Note: the PDK is modified. The flow below ran on IHP SG13G2 with a modified .lib file, in which the cells' delays, pin capacitances and power were randomly rescaled. The results are therefore not those of the original IHP SG13G2. The other PDK files (.lef, .gds, wire RC) are unchanged.

`src/rtl/axis_bulk_packetizer.sv`:
```
// Packetizes a continuous 8-bit AXI4-Stream into bulk-sized packets. The output
// packet ends at a MAX_PACKET boundary, on an upstream tlast, or on idle timeout
// or flush. One byte of lookahead (H) lets tlast always ride on a real data byte.
module axis_bulk_packetizer #(
  parameter int unsigned MAX_PACKET = 512,
  parameter int unsigned TIMEOUT    = 1024
) (
  input  logic       aclk,
  input  logic       aresetn,
  input  logic       s_axis_tvalid_i,
  output logic       s_axis_tready_o,
  input  logic       s_axis_tlast_i,
  input  logic [7:0] s_axis_tdata_i,
  output logic       m_axis_tvalid_o,
  input  logic       m_axis_tready_i,
  output logic       m_axis_tlast_o,
  output logic [7:0] m_axis_tdata_o,
  input  logic       flush_i
);

  localparam int unsigned CntW  = $clog2(MAX_PACKET);
  // Keep at least one bit so TIMEOUT == 0 still elaborates.
  localparam int unsigned IdleW = (TIMEOUT > 0) ? $clog2(TIMEOUT + 1) : 1;
  localparam logic [CntW-1:0]  CntLast = CntW'(MAX_PACKET - 1);
  localparam logic [IdleW-1:0] IdleMax = IdleW'(TIMEOUT);

  // Hold register (lookahead byte)
  logic            r_hv;
  logic [7:0]      r_hd;
  logic            r_hterm;
  // Output register driving the master port
  logic            r_ov;
  logic [7:0]      r_od;
  logic            r_olast;
  logic [CntW-1:0]  r_cnt;
  logic [IdleW-1:0] r_idle;

  logic            w_o_free;
  logic            w_timeout;
  logic            w_close;
  logic            w_h_move;
  logic            w_accept;
  logic [CntW-1:0] w_base;
  logic            w_term;

  assign w_o_free  = !r_ov || m_axis_tready_i;
  assign w_timeout = (TIMEOUT != 0) && (r_idle == IdleMax);
  assign w_close   = r_hv && !r_hterm && (flush_i || w_timeout);
  // Uses tvalid rather than the input handshake, so no combinational loop.
  assign w_h_move  = r_hv && w_o_free && (r_hterm || s_axis_tvalid_i || w_close);
  assign s_axis_tready_o = !r_hv || w_h_move;
  assign w_accept  = s_axis_tvalid_i && s_axis_tready_o;

  // A closing packet makes the incoming byte index 0 of the next packet.
  assign w_base = w_close ? '0 : r_cnt;
  assign w_term = (w_base == CntLast) || s_axis_tlast_i;

  assign m_axis_tvalid_o = r_ov;
  assign m_axis_tdata_o  = r_od;
  assign m_axis_tlast_o  = r_olast;

  // Hold register: load on accept, drain when its byte moves to O.
  always_ff @(posedge aclk or negedge aresetn) begin
    if (!aresetn) begin
      r_hv    <= 1'b0;
      r_hd    <= 8'h00;
      r_hterm <= 1'b0;
    end else if (w_accept) begin
      r_hv    <= 1'b1;
      r_hd    <= s_axis_tdata_i;
      r_hterm <= w_term;
    end else if (w_h_move) begin
      r_hv    <= 1'b0;
    end
  end

  // Output register: take the H byte, or empty on a downstream handshake.
  always_ff @(posedge aclk or negedge aresetn) begin
    if (!aresetn) begin
      r_ov    <= 1'b0;
      r_od    <= 8'h00;
      r_olast <= 1'b0;
    end else if (w_h_move) begin
      r_ov    <= 1'b1;
      r_od    <= r_hd;
      r_olast <= r_hterm || w_close;
    end else if (r_ov && m_axis_tready_i) begin
      r_ov    <= 1'b0;
    end
  end

  // Byte index within the packet of the next accepted byte.
  always_ff @(posedge aclk or negedge aresetn) begin
    if (!aresetn) begin
      r_cnt <= '0;
    end else if (w_accept) begin
      r_cnt <= w_term ? '0 : w_base + 1'b1;
    end else if (w_h_move && w_close) begin
      r_cnt <= '0;
    end
  end

  // Saturating idle counter for a pending non-terminating byte.
  always_ff @(posedge aclk or negedge aresetn) begin
    if (!aresetn) begin
      r_idle <= '0;
    end else if (w_accept || w_h_move) begin
      r_idle <= '0;
    end else if (r_hv && !r_hterm && !s_axis_tvalid_i && (r_idle != IdleMax)) begin
      r_idle <= r_idle + 1'b1;
    end
  end

endmodule
```
`config.mk`:
```
export PLATFORM = ihp-sg13g2
export DESIGN_NAME = axis_bulk_packetizer
export DESIGN_NICKNAME = d
export VERILOG_FILES = /design/src/rtl/axis_bulk_packetizer.sv
export SDC_FILE = /design/constraint.sdc
export NUM_CORES = 1
export LEC_CHECK = 0
export ABC_AREA = 1
export BUFFER_PORTS_ARGS = -buffer_cell sg13g2_buf_2
export CORE_MARGIN = 24
export CORE_UTILIZATION = 63
export CTS_BUF_LIST = sg13g2_buf_8
export CTS_CLUSTER_DIAMETER = 80
export CTS_CLUSTER_SIZE = 4
export DETAILED_ROUTE_END_ITERATION = 10
export LIB_FILES = /design/modified/sg13g2_stdcell_typ_1p20V_25C.lib
export PLACE_DENSITY = 0.88
export REMOVE_ABC_BUFFERS = 1
export SLEW_MARGIN = 20
export SYNTH_ARGS = -nofsm -noshare
export SYNTH_HDL_FRONTEND = slang
export SYNTH_SLANG_ARGS = --single-unit
```
`constraint.sdc`:
```
create_clock -name aclk -period 5.9 [get_ports aclk]
set_clock_uncertainty 0.15 [all_clocks]
set_input_delay 1.18 -clock aclk [delete_from_list [all_inputs] [get_ports aclk]]
set_output_delay 1.18 -clock aclk [all_outputs]
set_load 0.03 [all_outputs]
```
`ihp-sg13g2_excerpts/config.mk`:
```
# Excerpt of ihp-sg13g2/config.mk
# The design's config.mk overrides what is set with ?=.
export DONT_USE_CELLS += \
sg13g2_lgcp_1 \
sg13g2_sighold \
sg13g2_slgcp_1 \
sg13g2_dfrbp_2
export MIN_ROUTING_LAYER    ?= Metal2
export MAX_ROUTING_LAYER    ?= Metal5
```
`ihp-sg13g2_excerpts/tech.lef`:
```
# Excerpt of ihp-sg13g2/lef/sg13g2_tech.lef
LAYER Metal2
  TYPE ROUTING ;
  DIRECTION VERTICAL ;
  PITCH 0.48 ;
  WIDTH 0.20 ;
END Metal2
LAYER Metal3
  TYPE ROUTING ;
  DIRECTION HORIZONTAL ;
  PITCH 0.42 ;
  WIDTH 0.20 ;
END Metal3
LAYER Metal4
  TYPE ROUTING ;
  DIRECTION VERTICAL ;
  PITCH 0.48 ;
  WIDTH 0.20 ;
END Metal4
LAYER Metal5
  TYPE ROUTING ;
  DIRECTION HORIZONTAL ;
  PITCH 0.42 ;
  WIDTH 0.20 ;
END Metal5
# Excerpt of ihp-sg13g2/lef/sg13g2_stdcell.lef
SITE CoreSite
  CLASS CORE ;
  SIZE 0.48 BY 3.78 ;
END CoreSite
```
`ihp-sg13g2_excerpts/setRC.tcl`:
```
# Excerpt of ihp-sg13g2/setRC.tcl
# Resistance in kohm and capacitance in pF, per um of wire. Final timing uses extracted values instead.
set_layer_rc -layer Metal2 -resistance 2.53519E-03 -capacitance 1.69121E-04
set_layer_rc -layer Metal3 -resistance 1.54329E-03 -capacitance 1.82832E-04
set_layer_rc -layer Metal4 -resistance 6.31424E-04 -capacitance 1.66454E-04
set_layer_rc -layer Metal5 -resistance 6.84051E-04 -capacitance 8.57431E-05
set_wire_rc -signal -resistance 2.07259E-03 -capacitance 1.73072E-04
set_wire_rc -clock -resistance 2.48603E-03 -capacitance 1.44812E-04
```
`ihp-sg13g2_excerpts/modified/cells.lib`:
```
/* Modified .lib (not the original IHP SG13G2 values) */
/* Excerpt of the modified library that the flow read. Cells: for some kinds of gate, the type with
   the most instances after synthesis (run 1). Some cells of the worst setup path after layout (run
   1) are included. Some of that path's arcs have their delay table, with only the index points near
   the path's slews and loads. The other tables are samples, cut to their first index points. Other
   cells, attributes and tables are omitted. */
/* /design/modified/sg13g2_stdcell_typ_1p20V_25C.lib (modified) */
library (sg13g2_stdcell_typ_1p20V_25C) {
  delay_model : table_lookup;
  capacitive_load_unit (1,pf);
  leakage_power_unit : "1pW";
  time_unit : "1ns";
  voltage_unit : "1V";
  nom_voltage : 1.2;
  power_lut_template (POWER_7x7ds1) {
    variable_1 : input_transition_time;
    variable_2 : total_output_net_capacitance;
  }
  lu_table_template (TIMING_DELAY_7x7ds1) {
    variable_1 : input_net_transition;
    variable_2 : total_output_net_capacitance;
  }
  power_lut_template (passive_POWER_7x1ds1) {
    variable_1 : input_transition_time;
  }
  cell (sg13g2_a21oi_1) {
    area : 9.072;
    cell_leakage_power : 198.045;
    pin (Y) {
      direction : "output";
      function : "!((A1*A2)+B1)";
      timing () {
        related_pin : "A1";
        timing_sense : negative_unate;
        timing_type : combinational;
        cell_rise (TIMING_DELAY_7x7ds1) {
          index_1 ("0.0186, 0.0966, 0.174");
          index_2 ("0.001, 0.0234, 0.039");
          values ( \
            "0.0628597, 0.239462, 0.360106", \
            "0.0973481, 0.282957, 0.404169", \
            "0.116227, 0.319526, 0.44228" \
          );
        }
      }
    }
    pin (A1) {
      direction : "input";
      capacitance : 0.00313448;
    }
    pin (A2) {
      direction : "input";
      capacitance : 0.00317147;
    }
    pin (B1) {
      direction : "input";
      capacitance : 0.00299342;
    }
  }
  cell (sg13g2_and2_1) {
    area : 9.072;
    cell_leakage_power : 166.508;
    pin (X) {
      direction : "output";
      function : "(A*B)";
      timing () {
        related_pin : "A";
        timing_sense : positive_unate;
        timing_type : combinational;
        cell_rise (TIMING_DELAY_7x7ds1) {
          index_1 ("0.0186, 0.0966");
          index_2 ("0.001, 0.0234, 0.039");
          values ( \
            "0.0623196, 0.126977, 0.168058", \
            "0.092578, 0.15815, 0.19916" \
          );
        }
      }
    }
    pin (A) {
      direction : "input";
      capacitance : 0.00205947;
    }
    pin (B) {
      direction : "input";
      capacitance : 0.00205426;
    }
  }
  cell (sg13g2_buf_2) {
    area : 9.072;
    pin (X) {
      direction : "output";
      function : "A";
      timing () {
        related_pin : "A";
        timing_sense : positive_unate;
        timing_type : combinational;
        cell_rise (TIMING_DELAY_7x7ds1) {
          index_1 ("0.0186, 0.0966");
          index_2 ("0.001, 0.0468");
          values ( \
            "0.0975588, 0.219591", \
            "0.162705, 0.286618" \
          );
        }
      }
    }
    pin (A) {
      direction : "input";
      capacitance : 0.00259307;
    }
  }
  cell (sg13g2_buf_8) {
    area : 23.5872;
    cell_leakage_power : 1627.82;
    pin (X) {
      direction : "output";
      function : "A";
    }
    pin (A) {
      direction : "input";
      capacitance : 0.00848012;
    }
  }
  cell (sg13g2_dfrbpq_1) {
    area : 48.9888;
    cell_leakage_power : 704.512;
    pin (Q) {
      direction : "output";
      function : "IQ";
      timing () {
        related_pin : "CLK";
        timing_sense : non_unate;
        timing_type : rising_edge;
        cell_rise (TIMING_DELAY_7x7ds1) {
          index_1 ("0.0186, 0.0966, 0.174");
          index_2 ("0.001, 0.0234, 0.039");
          values ( \
            "0.200079, 0.283592, 0.339036", \
            "0.24817, 0.332419, 0.388012", \
            "0.281027, 0.36512, 0.420699" \
          );
        }
      }
    }
    pin (CLK) {
      direction : "input";
      capacitance : 0.00232653;
      internal_power () {
        rise_power (passive_POWER_7x1ds1) {
          index_1 ("0.0186, 0.0966");
          values ( \
            "0.00706995, 0.00682272" \
          );
        }
      }
    }
    pin (D) {
      direction : "input";
      capacitance : 0.00119248;
    }
    pin (RESET_B) {
      direction : "input";
      capacitance : 0.00427279;
    }
    ff (IQ,IQN) {
      clear : "RESET_B'";
      clocked_on : "CLK";
      next_state : "D";
    }
  }
  cell (sg13g2_inv_1) {
    area : 5.4432;
    cell_leakage_power : 80.0141;
    pin (Y) {
      direction : "output";
      function : "!(A)";
      timing () {
        related_pin : "A";
        timing_sense : negative_unate;
        timing_type : combinational;
        cell_fall (TIMING_DELAY_7x7ds1) {
          index_1 ("0.0186, 0.0966");
          index_2 ("0.001, 0.0234, 0.039");
          values ( \
            "0.0334048, 0.121209, 0.179101", \
            "0.0666695, 0.197988, 0.26121" \
          );
        }
      }
    }
    pin (A) {
      direction : "input";
      capacitance : 0.00209324;
    }
  }
  cell (sg13g2_mux2_1) {
    area : 18.144;
    cell_leakage_power : 362.118;
    pin (X) {
      direction : "output";
      function : "(!S*A0)+(S*A1)";
      timing () {
        related_pin : "A0";
        timing_sense : positive_unate;
        timing_type : combinational;
        cell_rise (TIMING_DELAY_7x7ds1) {
          index_1 ("0.0186, 0.0966");
          index_2 ("0.001, 0.0234, 0.039");
          values ( \
            "0.0699862, 0.132546, 0.171869", \
            "0.101446, 0.1643, 0.203709" \
          );
        }
      }
    }
    pin (A0) {
      direction : "input";
      capacitance : 0.00233566;
    }
    pin (A1) {
      direction : "input";
      capacitance : 0.00242307;
    }
    pin (S) {
      direction : "input";
      capacitance : 0.00424226;
    }
  }
  cell (sg13g2_nand2_1) {
    area : 7.2576;
    cell_leakage_power : 107.244;
    pin (Y) {
      direction : "output";
      function : "!(A*B)";
      internal_power () {
        related_pin : "B";
        rise_power (POWER_7x7ds1) {
          index_1 ("0.0186, 0.0966, 0.174");
          index_2 ("0.001, 0.0234, 0.039");
          values ( \
            "0.00195651, 0.00210449, 0.00207974", \
            "0.0018035, 0.00196796, 0.00197317", \
            "0.00192019, 0.0019061, 0.00194332" \
          );
        }
      }
    }
    pin (A) {
      direction : "input";
      capacitance : 0.00230874;
    }
    pin (B) {
      direction : "input";
      capacitance : 0.0023825;
    }
  }
  cell (sg13g2_nand2_2) {
    area : 10.8864;
    pin (Y) {
      direction : "output";
      function : "!(A*B)";
      timing () {
        related_pin : "A";
        timing_sense : negative_unate;
        timing_type : combinational;
        cell_rise (TIMING_DELAY_7x7ds1) {
          index_1 ("0.174, 0.3294");
          index_2 ("0.001, 0.0468");
          values ( \
            "0.0546331, 0.185778", \
            "0.0668677, 0.245498" \
          );
        }
      }
    }
    pin (A) {
      direction : "input";
      capacitance : 0.0044733;
    }
    pin (B) {
      direction : "input";
      capacitance : 0.0045705;
    }
  }
  cell (sg13g2_nand3_1) {
    area : 9.072;
    pin (Y) {
      direction : "output";
      function : "!(A*B*C)";
      timing () {
        related_pin : "A";
        timing_sense : negative_unate;
        timing_type : combinational;
        cell_fall (TIMING_DELAY_7x7ds1) {
          index_1 ("0.0186, 0.0966, 0.174");
          index_2 ("0.001, 0.0234");
          values ( \
            "0.0500797, 0.205477", \
            "0.0791395, 0.247472", \
            "0.0976218, 0.287655" \
          );
        }
      }
    }
    pin (A) {
      direction : "input";
      capacitance : 0.00230382;
    }
    pin (B) {
      direction : "input";
      capacitance : 0.00240759;
    }
    pin (C) {
      direction : "input";
      capacitance : 0.00238334;
    }
  }
  cell (sg13g2_nor2_1) {
    area : 7.2576;
    cell_leakage_power : 164.189;
    pin (Y) {
      direction : "output";
      function : "!(A+B)";
      timing () {
        related_pin : "B";
        timing_sense : negative_unate;
        timing_type : combinational;
        cell_fall (TIMING_DELAY_7x7ds1) {
          index_1 ("0.0186, 0.0966, 0.174");
          index_2 ("0.001, 0.0234, 0.039");
          values ( \
            "0.024352, 0.0818521, 0.120114", \
            "0.0479481, 0.132957, 0.174482", \
            "0.0605434, 0.171114, 0.219989" \
          );
        }
      }
      internal_power () {
        related_pin : "B";
        rise_power (POWER_7x7ds1) {
          index_1 ("0.0186, 0.0966, 0.174");
          index_2 ("0.001, 0.0234");
          values ( \
            "0.00182498, 0.00216632", \
            "0.00175682, 0.00195938", \
            "0.00188272, 0.00194131" \
          );
        }
      }
    }
    pin (A) {
      direction : "input";
      capacitance : 0.00276702;
    }
    pin (B) {
      direction : "input";
      capacitance : 0.00265634;
    }
  }
  cell (sg13g2_o21ai_1) {
    area : 9.072;
    cell_leakage_power : 309.002;
    pin (Y) {
      direction : "output";
      function : "!((A1+A2)*B1)";
      timing () {
        related_pin : "A1";
        timing_sense : negative_unate;
        timing_type : combinational;
        cell_rise (TIMING_DELAY_7x7ds1) {
          index_1 ("0.0186, 0.0966");
          index_2 ("0.001, 0.0234");
          values ( \
            "0.0621626, 0.207973", \
            "0.0886739, 0.23811" \
          );
        }
      }
    }
    pin (A1) {
      direction : "input";
      capacitance : 0.00269724;
    }
    pin (A2) {
      direction : "input";
      capacitance : 0.00267248;
    }
    pin (B1) {
      direction : "input";
      capacitance : 0.0025677;
    }
  }
  cell (sg13g2_xnor2_1) {
    area : 14.5152;
    cell_leakage_power : 245.406;
    pin (Y) {
      direction : "output";
      function : "!(A^B)";
      timing () {
        related_pin : "A";
        timing_sense : non_unate;
        timing_type : combinational;
        cell_rise (TIMING_DELAY_7x7ds1) {
          index_1 ("0.0186, 0.0966");
          index_2 ("0.001, 0.0234, 0.039");
          values ( \
            "0.0919294, 0.315041, 0.467026", \
            "0.138475, 0.369405, 0.522006" \
          );
        }
      }
    }
    pin (A) {
      direction : "input";
      capacitance : 0.00410391;
    }
    pin (B) {
      direction : "input";
      capacitance : 0.00371447;
    }
  }
}
```
Results with the modified .lib:
**The excerpt's cells in the synthesized netlist (run 1)**

Instances and area:

| cell type | count | area of all instances (um2) |
|---|---|---|
| dfrbpq_1 | 40 | 1959.6 |
| nand2_1 | 37 | 268.5 |
| nor2_1 | 28 | 203.2 |
| inv_1 | 22 | 119.8 |
| o21ai_1 | 17 | 154.2 |
| mux2_1 | 8 | 145.2 |
| nand2_2 | 8 | 87.1 |
| nand3_1 | 8 | 72.6 |
| xnor2_1 | 4 | 58.1 |
| a21oi_1 | 4 | 36.3 |
| and2_1 | 4 | 36.3 |
| buf_8 | 2 | 47.2 |
| buf_2 | 2 | 18.1 |
| other types (13) | 31 | 322.9 |
| all cells | 215 | 3529.0 |

**Cell delays on the worst setup path of the routed design (run 1)**

With extracted wires. A load is pins plus wire; the timer also models wire resistance, so a delay can differ from the table's value at that load.

- Kind: input -> output
- Arrival at the input port: 1.1800 ns

Arcs:

| cell type | arc | edge in and out | input wire delay (ns) | input slew (ns) | load (pF) | arc delay (ns) | arrival at the output (ns) |
|---|---|---|---|---|---|---|---|
| buf_2 | A to X | rise to rise | 0.0001 | 0.0002 | 0.0029 | 0.0872 | 1.2673 |
| inv_1 | A to Y | rise to fall | 0.0000 | 0.0306 | 0.0066 | 0.0623 | 1.3296 |
| nand2_2 | B to Y | fall to rise | 0.0000 | 0.0471 | 0.0061 | 0.0474 | 1.3771 |
| nand2_2 | A to Y | rise to fall | 0.0000 | 0.0350 | 0.0171 | 0.0788 | 1.4559 |
| inv_1 | A to Y | fall to rise | 0.0002 | 0.0791 | 0.0096 | 0.1124 | 1.5684 |
| nor2_1 | B to Y | rise to fall | 0.0001 | 0.0936 | 0.0077 | 0.0721 | 1.6406 |
| nand2_1 | A to Y | fall to rise | 0.0001 | 0.0518 | 0.0037 | 0.0460 | 1.6867 |
| nand3_1 | A to Y | rise to fall | 0.0000 | 0.0413 | 0.0208 | 0.1990 | 1.8857 |
| nand2_2 | A to Y | fall to rise | 0.0002 | 0.2171 | 0.0138 | 0.0985 | 1.9844 |
| buf_2 | A to X | rise to rise | 0.0001 | 0.0793 | 0.0366 | 0.2438 | 2.2283 |

- Data arrival time: 2.2291 ns
- Required time: 4.5700 ns
- Setup slack: 2.3409 ns

Results with the modified .lib:
==> flow_summary.yaml, run 1 <==
worst_setup_path:
  regToRegSetupSlack_ns: 3.46
  crit_path_frequent_cell: "nand2_2"
  r2r-end: "r_cnt[1]"
  rr_startpoint: "r_idle[1]"
  crit_end: "s_axis_tready_o"
  end_kind: "primary output"
  crit_path_cell_trace: "buf_2 -> inv_1 -> nand2_2 -> nand2_2 -> inv_1 -> nor2_1 -> nand2_1 -> nand3_1 -> nand2_2 -> buf_2"
  worstPathArrival_ns: 2.23
  setup.worst_path.start: "flush_i"
  crit_type: "in -> out"
  critPathLaunchType: "primary input"
  slowest_delay_ns: 0.24
  cp_max_fo: 5
  worst_ep_required_time_ns: 4.57
  slowest_stage: "buf_2"
  rr_worst_depth: 17
floorplan:
  die_area_um2: 15100
  rows: 19
  dieWidth_um: 123
  initial_core_util: 0.660
  io_pins: 25
  core-area_um2: 5340
  taps: 0
  die_y_um: 123
cts:
  numCtsBuffers: 9
  clkSinkCount: 40
  cts-resized-gates: 0
  htree_levels: 3
  ctsHoldBuffers: 0
  insertion_delay_ns: 0.32
  cts_root_buf: "buf_8"
  clk_path_buf_depth: 2
  cts.clk_slew.worst_paths_ns: 0.05
  post_cts.repair.setup_buffers: 0
  cts_tree: "done"
routing:
  drc: 0
  drt-vias-per-instance: 5.73
  routed_wl_um: 5620
  ant_nets: 0
  drt_iter0_drc: 115
  firstDrtPassIters: 4
  wl_per_cell_um: 22.0
  vias: 1462
sta:
  drv_fanout: 0
  finalHoldViolCount: 0
  fmax_mhz: 281
  whs_ns: 0.203
  min_period_over_period: 0.603
  setup_violations: 0
  slew_headroom: 0.866
  rsz0062_at_grt: "no"
  tightest_slew_ns: 0.337
  setup_ws_ns: 2.34
  slew_violations: 0
  fin_crit_ns: 3.56
  tns_ns: 0
power_and_ir_drop:
  peakVddDrop_mv: 1.07
  leakagePower_nw: 210
  p_per_area_nw_per_um2: 159
finish:
  seqCellArea_um2: 1960
  final_layout_size_suffix_gt1_frac: 0.184
  fillers: 242
  n_antenna_cell: 0
  syn_to_final_growth_pct: 12.4
  layout_common_cells: "40 x dfrbpq_1, 37 x nand2_1, 28 x nor2_1"
  final_common_cell: "dfrbpq_1"
  final_area_um2: 3970
  nets: 271
  multi_input_area_um2: 1340
  fin_cells: 255
yosys:
  netlist_area_um2: 3530
  yosys.area_share.simple: 0.258
  ys_types: 26
  muxShareOfSynthArea: 0.0411
  synth_top_area_share: 0.555
  synthTopCellsByArea: "dfrbpq_1 56%, nand2_1 7.6%, nor2_1 5.8%, o21ai_1 4.4%, mux2_1 4.1%"
  synthXorXnorAreaFrac: 0.0206
  syn_avg_cell_area_um2: 16.4
  synth-seq-cells: 40
  synth_cells: 215
  yosys_warnings: 1
  synth_comb_area_leader: "simple AND/OR/NAND/NOR gates"
  seq_area_frac_synth: 0.555
  synth_top_area_cell: "dfrbpq_1"
  synth-compound-area-share: 0.0607
global_routing:
  antenna_found_initial: 0
  grt_pass1_wl_um: 9230
  first_global_vias: 1523
  overflow: 0
  track_usage: 0.0536
  grt_max_degree: 9
status:
  status: "completed"
worst_hold_path:
  hold_path_class: "reg -> reg"
  min_path_cells: 2
placement:
  placed_cell_area_um2: 3750
  post-place-ws_ns: 2.36
  hpwl_um: 4240
  io_buffer_count: 24
  dp.cells: 246
  globalplace.congestion: 0.462
flow_run:
  maxCapViolations: 0
==> metal layers <==
layer | wire length, um | GRT usage
Metal4 | 65 | 0
Metal5 | 0 | 0
Metal3 | 2130 | 0.0719
Metal2 | 3420 | 0.152
==> kinds of logic after synthesis <==
| kind of cell | after synthesis |
|---|---|
| and+or+nand+nor | 109 |
| buffers and inverters | 30 |
| AOI/OAI and AO/OA | 23 |
| xor gates and xnor gates | 5 |
| DFF | 40 |
| muxes | 8 |
==> area by class of cell <==
cell class / count / share of cell area
flip-flops and latches: 40 / 0.494
multi-input cells: 145 / 0.338
clock buffers: 9 / 0.0535
inverters: 24 / 0.0357
repair buffers: 37 / 0.0787
==> cell usage after synthesis (all sizes together) <==
cell and n:
and2 4, inv 24, nor3 10, nand4 3
nor2 31, buf 6, dfrbpq 40, nand2 45
xnor2 4, xor2 1, o21ai 17, mux2 8
a21oi 4, nand3 8, nor4 3, a22oi 1
nor2b 2, nand2b 3, a21o 1
==> through the flow <==
stage | util | power [W]
detailed placement | 0.703 | 0.000493
CTS | 0.742 | 0.000637
finish | 0.742 | 0.000631
floorplan | - | 0.000428
global route | 0.742 | 0.000668
global placement | 0.703 | 0.000483
==> worst min path at each step <==
stage                 startpoint                 to  slack [ns]
6_report       m_axis_tdata_o[2]  m_axis_tdata_o[2]        0.20
5_1_grt        m_axis_tdata_o[0]  m_axis_tdata_o[0]        0.22
4_1_cts                 r_cnt[3]           r_cnt[3]        0.21
3_5_place_dp            r_cnt[3]           r_cnt[3]        0.19
3_3_place_gp            r_cnt[4]           r_cnt[4]        0.18
2_1_floorplan           r_cnt[4]           r_cnt[4]        0.17
==> where the power goes <==
group          switching (W)  internal [W]  total (W)
logic               0.000112     0.0000555   0.000167
clock network      0.0000608     0.0000786   0.000140
registers          0.0000252      0.000299   0.000324
total               0.000198      0.000433   0.000631
==> flip-flops by register name, summed over array words and instances (netlist names) <==
| signal | cells |
|---|---|
| r_idle | 11 |
| r_cnt | 9 |
| m_axis_tdata_o | 8 |
| r_hv | 1 |
| r_hd | 8 |
| m_axis_tlast_o | 1 |
| m_axis_tvalid_o | 1 |
| r_hterm | 1 |
==> worst max-delay path: cells and delay by family <==
kind	cells	cell delay [ns]
AND/OR/NAND/NOR	6	0.55
buffers and inverters	4	0.50
No activity file was read; power rests on OpenSTA's default activity.
==> run 2: changes to the inputs <==
--- a/config.mk
+++ b/config.mk
@@ -8,13 +8,13 @@
 export ABC_AREA = 1
 export BUFFER_PORTS_ARGS = -buffer_cell sg13g2_buf_2
 export CORE_MARGIN = 24
-export CORE_UTILIZATION = 63
+export CORE_UTILIZATION = 53
 export CTS_BUF_LIST = sg13g2_buf_8
 export CTS_CLUSTER_DIAMETER = 80
 export CTS_CLUSTER_SIZE = 4
 export DETAILED_ROUTE_END_ITERATION = 10
 export LIB_FILES = /design/modified/sg13g2_stdcell_typ_1p20V_25C.lib
-export PLACE_DENSITY = 0.88
+export PLACE_DENSITY = 0.79
 export REMOVE_ABC_BUFFERS = 1
 export SLEW_MARGIN = 20
 export SYNTH_ARGS = -nofsm -noshare
==> constraint.sdc (replaced) <==
create_clock -name aclk -period 2.9 [get_ports aclk]
set_clock_uncertainty 0.15 [all_clocks]
set_input_delay 0.58 -clock aclk [delete_from_list [all_inputs] [get_ports aclk]]
set_output_delay 0.58 -clock aclk [all_outputs]
set_load 0.03 [all_outputs]
Results with the modified .lib:
==> flow_summary.yaml, run 2 (synthesized netlist as in run 1, its figures left out) <==
sta:
  setup_violations: 0
  tns_ns: 0
  drv_fanout: 0
  slew_headroom: 0.856
  finalHoldViolCount: 0
  fin_crit_ns: 2.58
  fmax_mhz: 388
  slew_violations: 0
  rsz0062_at_grt: "no"
  tightest_slew_ns: 0.361
  min_period_over_period: 0.888
cts:
  cts_tree: "done"
  numCtsBuffers: 9
  cts-resized-gates: 0
  insertion_delay_ns: 0.33
  htree_levels: 3
  clk_path_buf_depth: 2
  cts.clk_slew.worst_paths_ns: 0.05
  clkSinkCount: 40
  post_cts.repair.setup_buffers: 0
  cts_root_buf: "buf_8"
  ctsHoldBuffers: 0
routing:
  firstDrtPassIters: 4
  wl_per_cell_um: 21.2
  drt-vias-per-instance: 5.66
  drc: 0
  routed_wl_um: 5430
  vias: 1450
  drt_iter0_drc: 49
  ant_nets: 0
floorplan:
  die_y_um: 130
  taps: 0
  io_pins: 25
  initial_core_util: 0.572
  die_area_um2: 16800
  dieWidth_um: 130
  core-area_um2: 6170
  rows: 20
worst_setup_path:
  crit_path_cell_trace: "nor2_1 -> nand2_1 -> nor2_2 -> nand2_2 -> nand2_2 -> nand2_2 -> inv_1 -> nor2_1 -> nand2_1 -> nand3_1 -> nand2_2 -> buf_2"
  slowest_stage: "dfrbpq_1"
  cp_max_fo: 8
  worst_ep_required_time_ns: 2.17
  end_kind: "primary output"
  slowest_delay_ns: 0.27
  crit_type: "reg -> out"
  crit_buf_inv: 2
  cp_top_family: "simple AND/OR/NAND/NOR gates"
  worstPathArrival_ns: 1.85
  critPathLaunchType: "register"
  crit_path_frequent_cell: "nand2_2"
global_routing:
  track_usage: 0.0465
  grt_pass1_wl_um: 8960
  antenna_found_initial: 0
  grt_max_degree: 9
  overflow: 0
  first_global_vias: 1510
finish:
  nets: 272
  seqCellArea_um2: 1960
  fillers: 309
  utilization: 0.644
  multi_input_area_um2: 1340
  largest_register: "r_idle"
  layout_common_cells: "40 x dfrbpq_1, 37 x nand2_1, 28 x nor2_1"
  largest_register_ffs: 11
  top_regs: "r_idle x11, r_cnt x9"
  final_area_um2: 3980
  n_antenna_cell: 0
  final_common_cell: "dfrbpq_1"
  final_layout_size_suffix_gt1_frac: 0.188
  syn_to_final_growth_pct: 12.6
placement:
  globalplace.congestion: 0.494
  placed_cell_area_um2: 3760
  hpwl_um: 4330
  io_buffer_count: 24
power_and_ir_drop:
  leakagePower_nw: 322
  p_per_area_nw_per_um2: 320
  peakVddDrop_mv: 2.61
status:
  status: "completed"
worst_hold_path:
  hold_path_class: "reg -> reg"
flow_run:
  maxCapViolations: 0
==> run 2: cell count changes in the layout (fill, tap and decap cells not counted) <==
cell	before	now
buf_2	24	25
==> run 2: cell type report <==
| class | instances | share of cell area |
|---|---|---|
| Clock buffer | 9 | 0.0534 |
| Sequential cell | 40 | 0.493 |
| Inverter | 24 | 0.0356 |
| Timing Repair Buffer | 38 | 0.0808 |
| Multi-Input combinational cell | 145 | 0.337 |
==> run 2: worst register-to-register path: stages, from the launching register on <==
cell and delay [ns]:
dfrbpq_1 0.27, nor2_1 0.08, nand2_1 0.08, nor2_2 0.06, nand2_2 0.05, nand2_2 0.04
nand2_2 0.11, inv_1 0.13, nor2_1 0.07, nand2_1 0.05, nand3_1 0.23, nand2_2 0.10
nand2_2 0.12, nor2_1 0.12, o21ai_1 0.15, buf_1 0.24, o21ai_1 0.10
==> run 2: routing by layer <==
layer / part of all wire / global-route usage / wire length [um] / up-vias
Metal5: 0 / 0 / 0 / -
Metal2: 0.54 / 0.119 / 2960 / 622
Metal1: - / - / - / 803
Metal3: 0.44 / 0.0725 / 2380 / 25
Metal4: 0.016 / 0 / 86 / 0
==> run 2: final timing paths <==
kind	startpoint	endpoint	slack, ns	cells after the start
worst max-delay path	r_idle[8]	s_axis_tready_o	0.32	12
worst min-delay path	r_cnt[4]	r_cnt[4]	0.20	2
worst max register to register	r_idle[8]	r_cnt[5]	0.59	16
worst min register to register	r_cnt[4]	r_cnt[4]	0.20	2
max in group asynchronous	aresetn	r_hd[6]	1.42	3
min in group asynchronous	aresetn	r_cnt[7]	0.44	1
==> run 2: metrics by stage <==
| stage | hold slack (ns) | worst slack, ns | power [W] | instances |
|---|---|---|---|---|
| final | 0.202 | 0.324 | 0.00127 | 256 |
| after global routing | 0.233 | 0.133 | 0.00136 | 256 |
| after detailed placement | 0.186 | 0.405 | 0.00100 | 247 |
| after global placement | 0.185 | 0.517 | 0.000989 | 247 |
| after CTS | 0.204 | 0.300 | 0.00129 | 256 |
| after floorplan | 0.169 | 0.347 | 0.000871 | 209 |
==> run 2: report_power, final <==
part	internal (W)	switching, W	total, W
clock	0.000160	0.000122	0.000282
combinational	0.000113	0.000221	0.000335
sequential	0.000607	0.0000486	0.000656
total	0.000880	0.000392	0.00127
==> run 3: changes to the inputs <==
--- a/config.mk
+++ b/config.mk
@@ -7,11 +7,12 @@
 export LEC_CHECK = 0
 export ABC_AREA = 1
 export BUFFER_PORTS_ARGS = -buffer_cell sg13g2_buf_2
+export CAP_MARGIN = 10
+export CORE_ASPECT_RATIO = 0.8
 export CORE_MARGIN = 24
 export CORE_UTILIZATION = 53
 export CTS_BUF_LIST = sg13g2_buf_8
 export CTS_CLUSTER_DIAMETER = 80
-export CTS_CLUSTER_SIZE = 4
 export DETAILED_ROUTE_END_ITERATION = 10
 export LIB_FILES = /design/modified/sg13g2_stdcell_typ_1p20V_25C.lib
 export PLACE_DENSITY = 0.79
Results with the modified .lib:
==> flow_summary.yaml, run 3 (synthesized netlist as in run 1, its figures left out) <==
status:
  status: "completed"
floorplan:
  initial_core_util: 0.569
  rows: 18
  die_area_um2: 16800
  io_pins: 25
  dieWidth_um: 139
  core-area_um2: 6210
  taps: 0
  die_y_um: 121
worst_setup_path:
  crit_type: "reg -> out"
  worstPathArrival_ns: 1.70
  crit_path_frequent_cell: "nand2_2"
  cp_max_fo: 4
  crit_path_cell_trace: "inv_4 -> nor2_1 -> and2_1 -> nand2_2 -> nand2_2 -> nand2_2 -> inv_1 -> nor2_1 -> nand2_1 -> nand3_1 -> nand2_2 -> buf_2"
  worst_ep_required_time_ns: 2.17
  regToRegSetupSlack_ns: 0.54
  rr_startpoint: "r_idle[7]"
  critPathLaunchType: "register"
  end_kind: "primary output"
  slowest_delay_ns: 0.28
  r2r-end: "r_cnt[1]"
  slowest_stage: "dfrbpq_1"
  rr_worst_depth: 12
sta:
  tns_ns: 0
  tightest_slew_ns: 0.342
  setup_ws_ns: 0.471
  rsz0062_at_grt: "no"
  slew_violations: 0
  drv_fanout: 0
  setup_violations: 0
  fmax_mhz: 412
  min_period_over_period: 0.838
  fin_crit_ns: 2.43
  slew_headroom: 0.864
  finalHoldViolCount: 0
finish:
  syn_to_final_growth_pct: 12.7
  final_common_cell: "dfrbpq_1"
  fin_cells: 256
  largest_register: "r_idle"
  n_antenna_cell: 0
  largest_register_ffs: 11
  fillers: 301
  layout_common_cells: "40 x dfrbpq_1, 37 x nand2_1, 28 x nor2_1"
  final_layout_size_suffix_gt1_frac: 0.191
  nets: 272
  utilization: 0.641
  top_regs: "r_idle x11, r_cnt x9"
routing:
  vias: 1459
  drc: 0
  firstDrtPassIters: 4
  drt_iter0_drc: 61
  ant_nets: 0
  routed_wl_um: 5570
  wl_per_cell_um: 21.8
  drt-vias-per-instance: 5.70
global_routing:
  track_usage: 0.0484
  grt_max_degree: 9
  grt_pass1_wl_um: 9140
  first_global_vias: 1563
  overflow: 0
  antenna_found_initial: 0
worst_hold_path:
  min-delay-start: "r_cnt[7]"
  min_path_cells: 2
  min_to: "r_cnt[7]"
  hold_path_class: "reg -> reg"
cts:
  clkSinkCount: 40
  cts_root_buf: "buf_8"
  insertion_delay_ns: 0.32
  post_cts.repair.setup_buffers: 0
  clk_path_buf_depth: 2
  htree_levels: 3
  numCtsBuffers: 9
  cts-resized-gates: 0
  cts_tree: "done"
  ctsHoldBuffers: 0
  cts.clk_slew.worst_paths_ns: 0.05
power_and_ir_drop:
  p_per_area_nw_per_um2: 320
  leakagePower_nw: 328
  peakVddDrop_mv: 4.59
placement:
  dp.cells: 247
  hpwl_um: 4410
  io_buffer_count: 24
  post-place-ws_ns: 0.269
  globalplace.congestion: 0.523
flow_run:
  maxCapViolations: 0
==> run 3: cell count changes in the layout (fill, tap and decap cells not counted) <==
cell   before  now
buf_1      13   12
buf_2      25   26
==> run 3: metal layers <==
layer   part of all wire  wire, um  up-vias  track usage
Metal2              0.48      2670      630        0.107
Metal5                 0         0        -            0
Metal1                 -         -      807            -
Metal4             0.022       124        0      0.00198
Metal3              0.50      2780       22       0.0870
==> run 3: how the worst max path moves through the flow <==
stage | start | end
2_1_floorplan | flush_i | r_cnt[0]
6_report | r_idle[10] | s_axis_tready_o
3_5_place_dp | flush_i | r_cnt[1]
5_1_grt | r_idle[4] | r_cnt[1]
4_1_cts | r_idle[10] | s_axis_tready_o
3_3_place_gp | flush_i | r_cnt[5]
==> run 3: per-stage QoR <==
stage	area [um^2]	hold slack [ns]	power [W]
CTS	3980	0.206	0.00129
detailed placement	3760	0.189	0.000999
finish	3980	0.207	0.00127
global route	3980	0.223	0.00136
floorplan	3440	0.169	0.000871
global placement	3760	0.185	0.000988
==> run 3: cell type report <==
class | instances | area, um^2 | area share
sequential | 40 | 1960 | 0.493
multi-input combinational | 145 | 1340 | 0.337
timing repair buffer | 38 | 323 | 0.0812
clock buffer | 9 | 212 | 0.0534
inverter | 24 | 142 | 0.0356
==> run 3: report_power, final <==
group / internal [W] / switching [W] / total [W]
Sequential: 0.000607 / 0.0000475 / 0.000655
Clock: 0.000160 / 0.000124 / 0.000284
Combinational: 0.000113 / 0.000222 / 0.000335
==> run 3: worst max-delay path, delay by kind of cell (launching register included) <==
kind / cells / cell delay, ns
simple gates: 9 / 0.70
buf+inv: 3 / 0.39
flops: 1 / 0.28
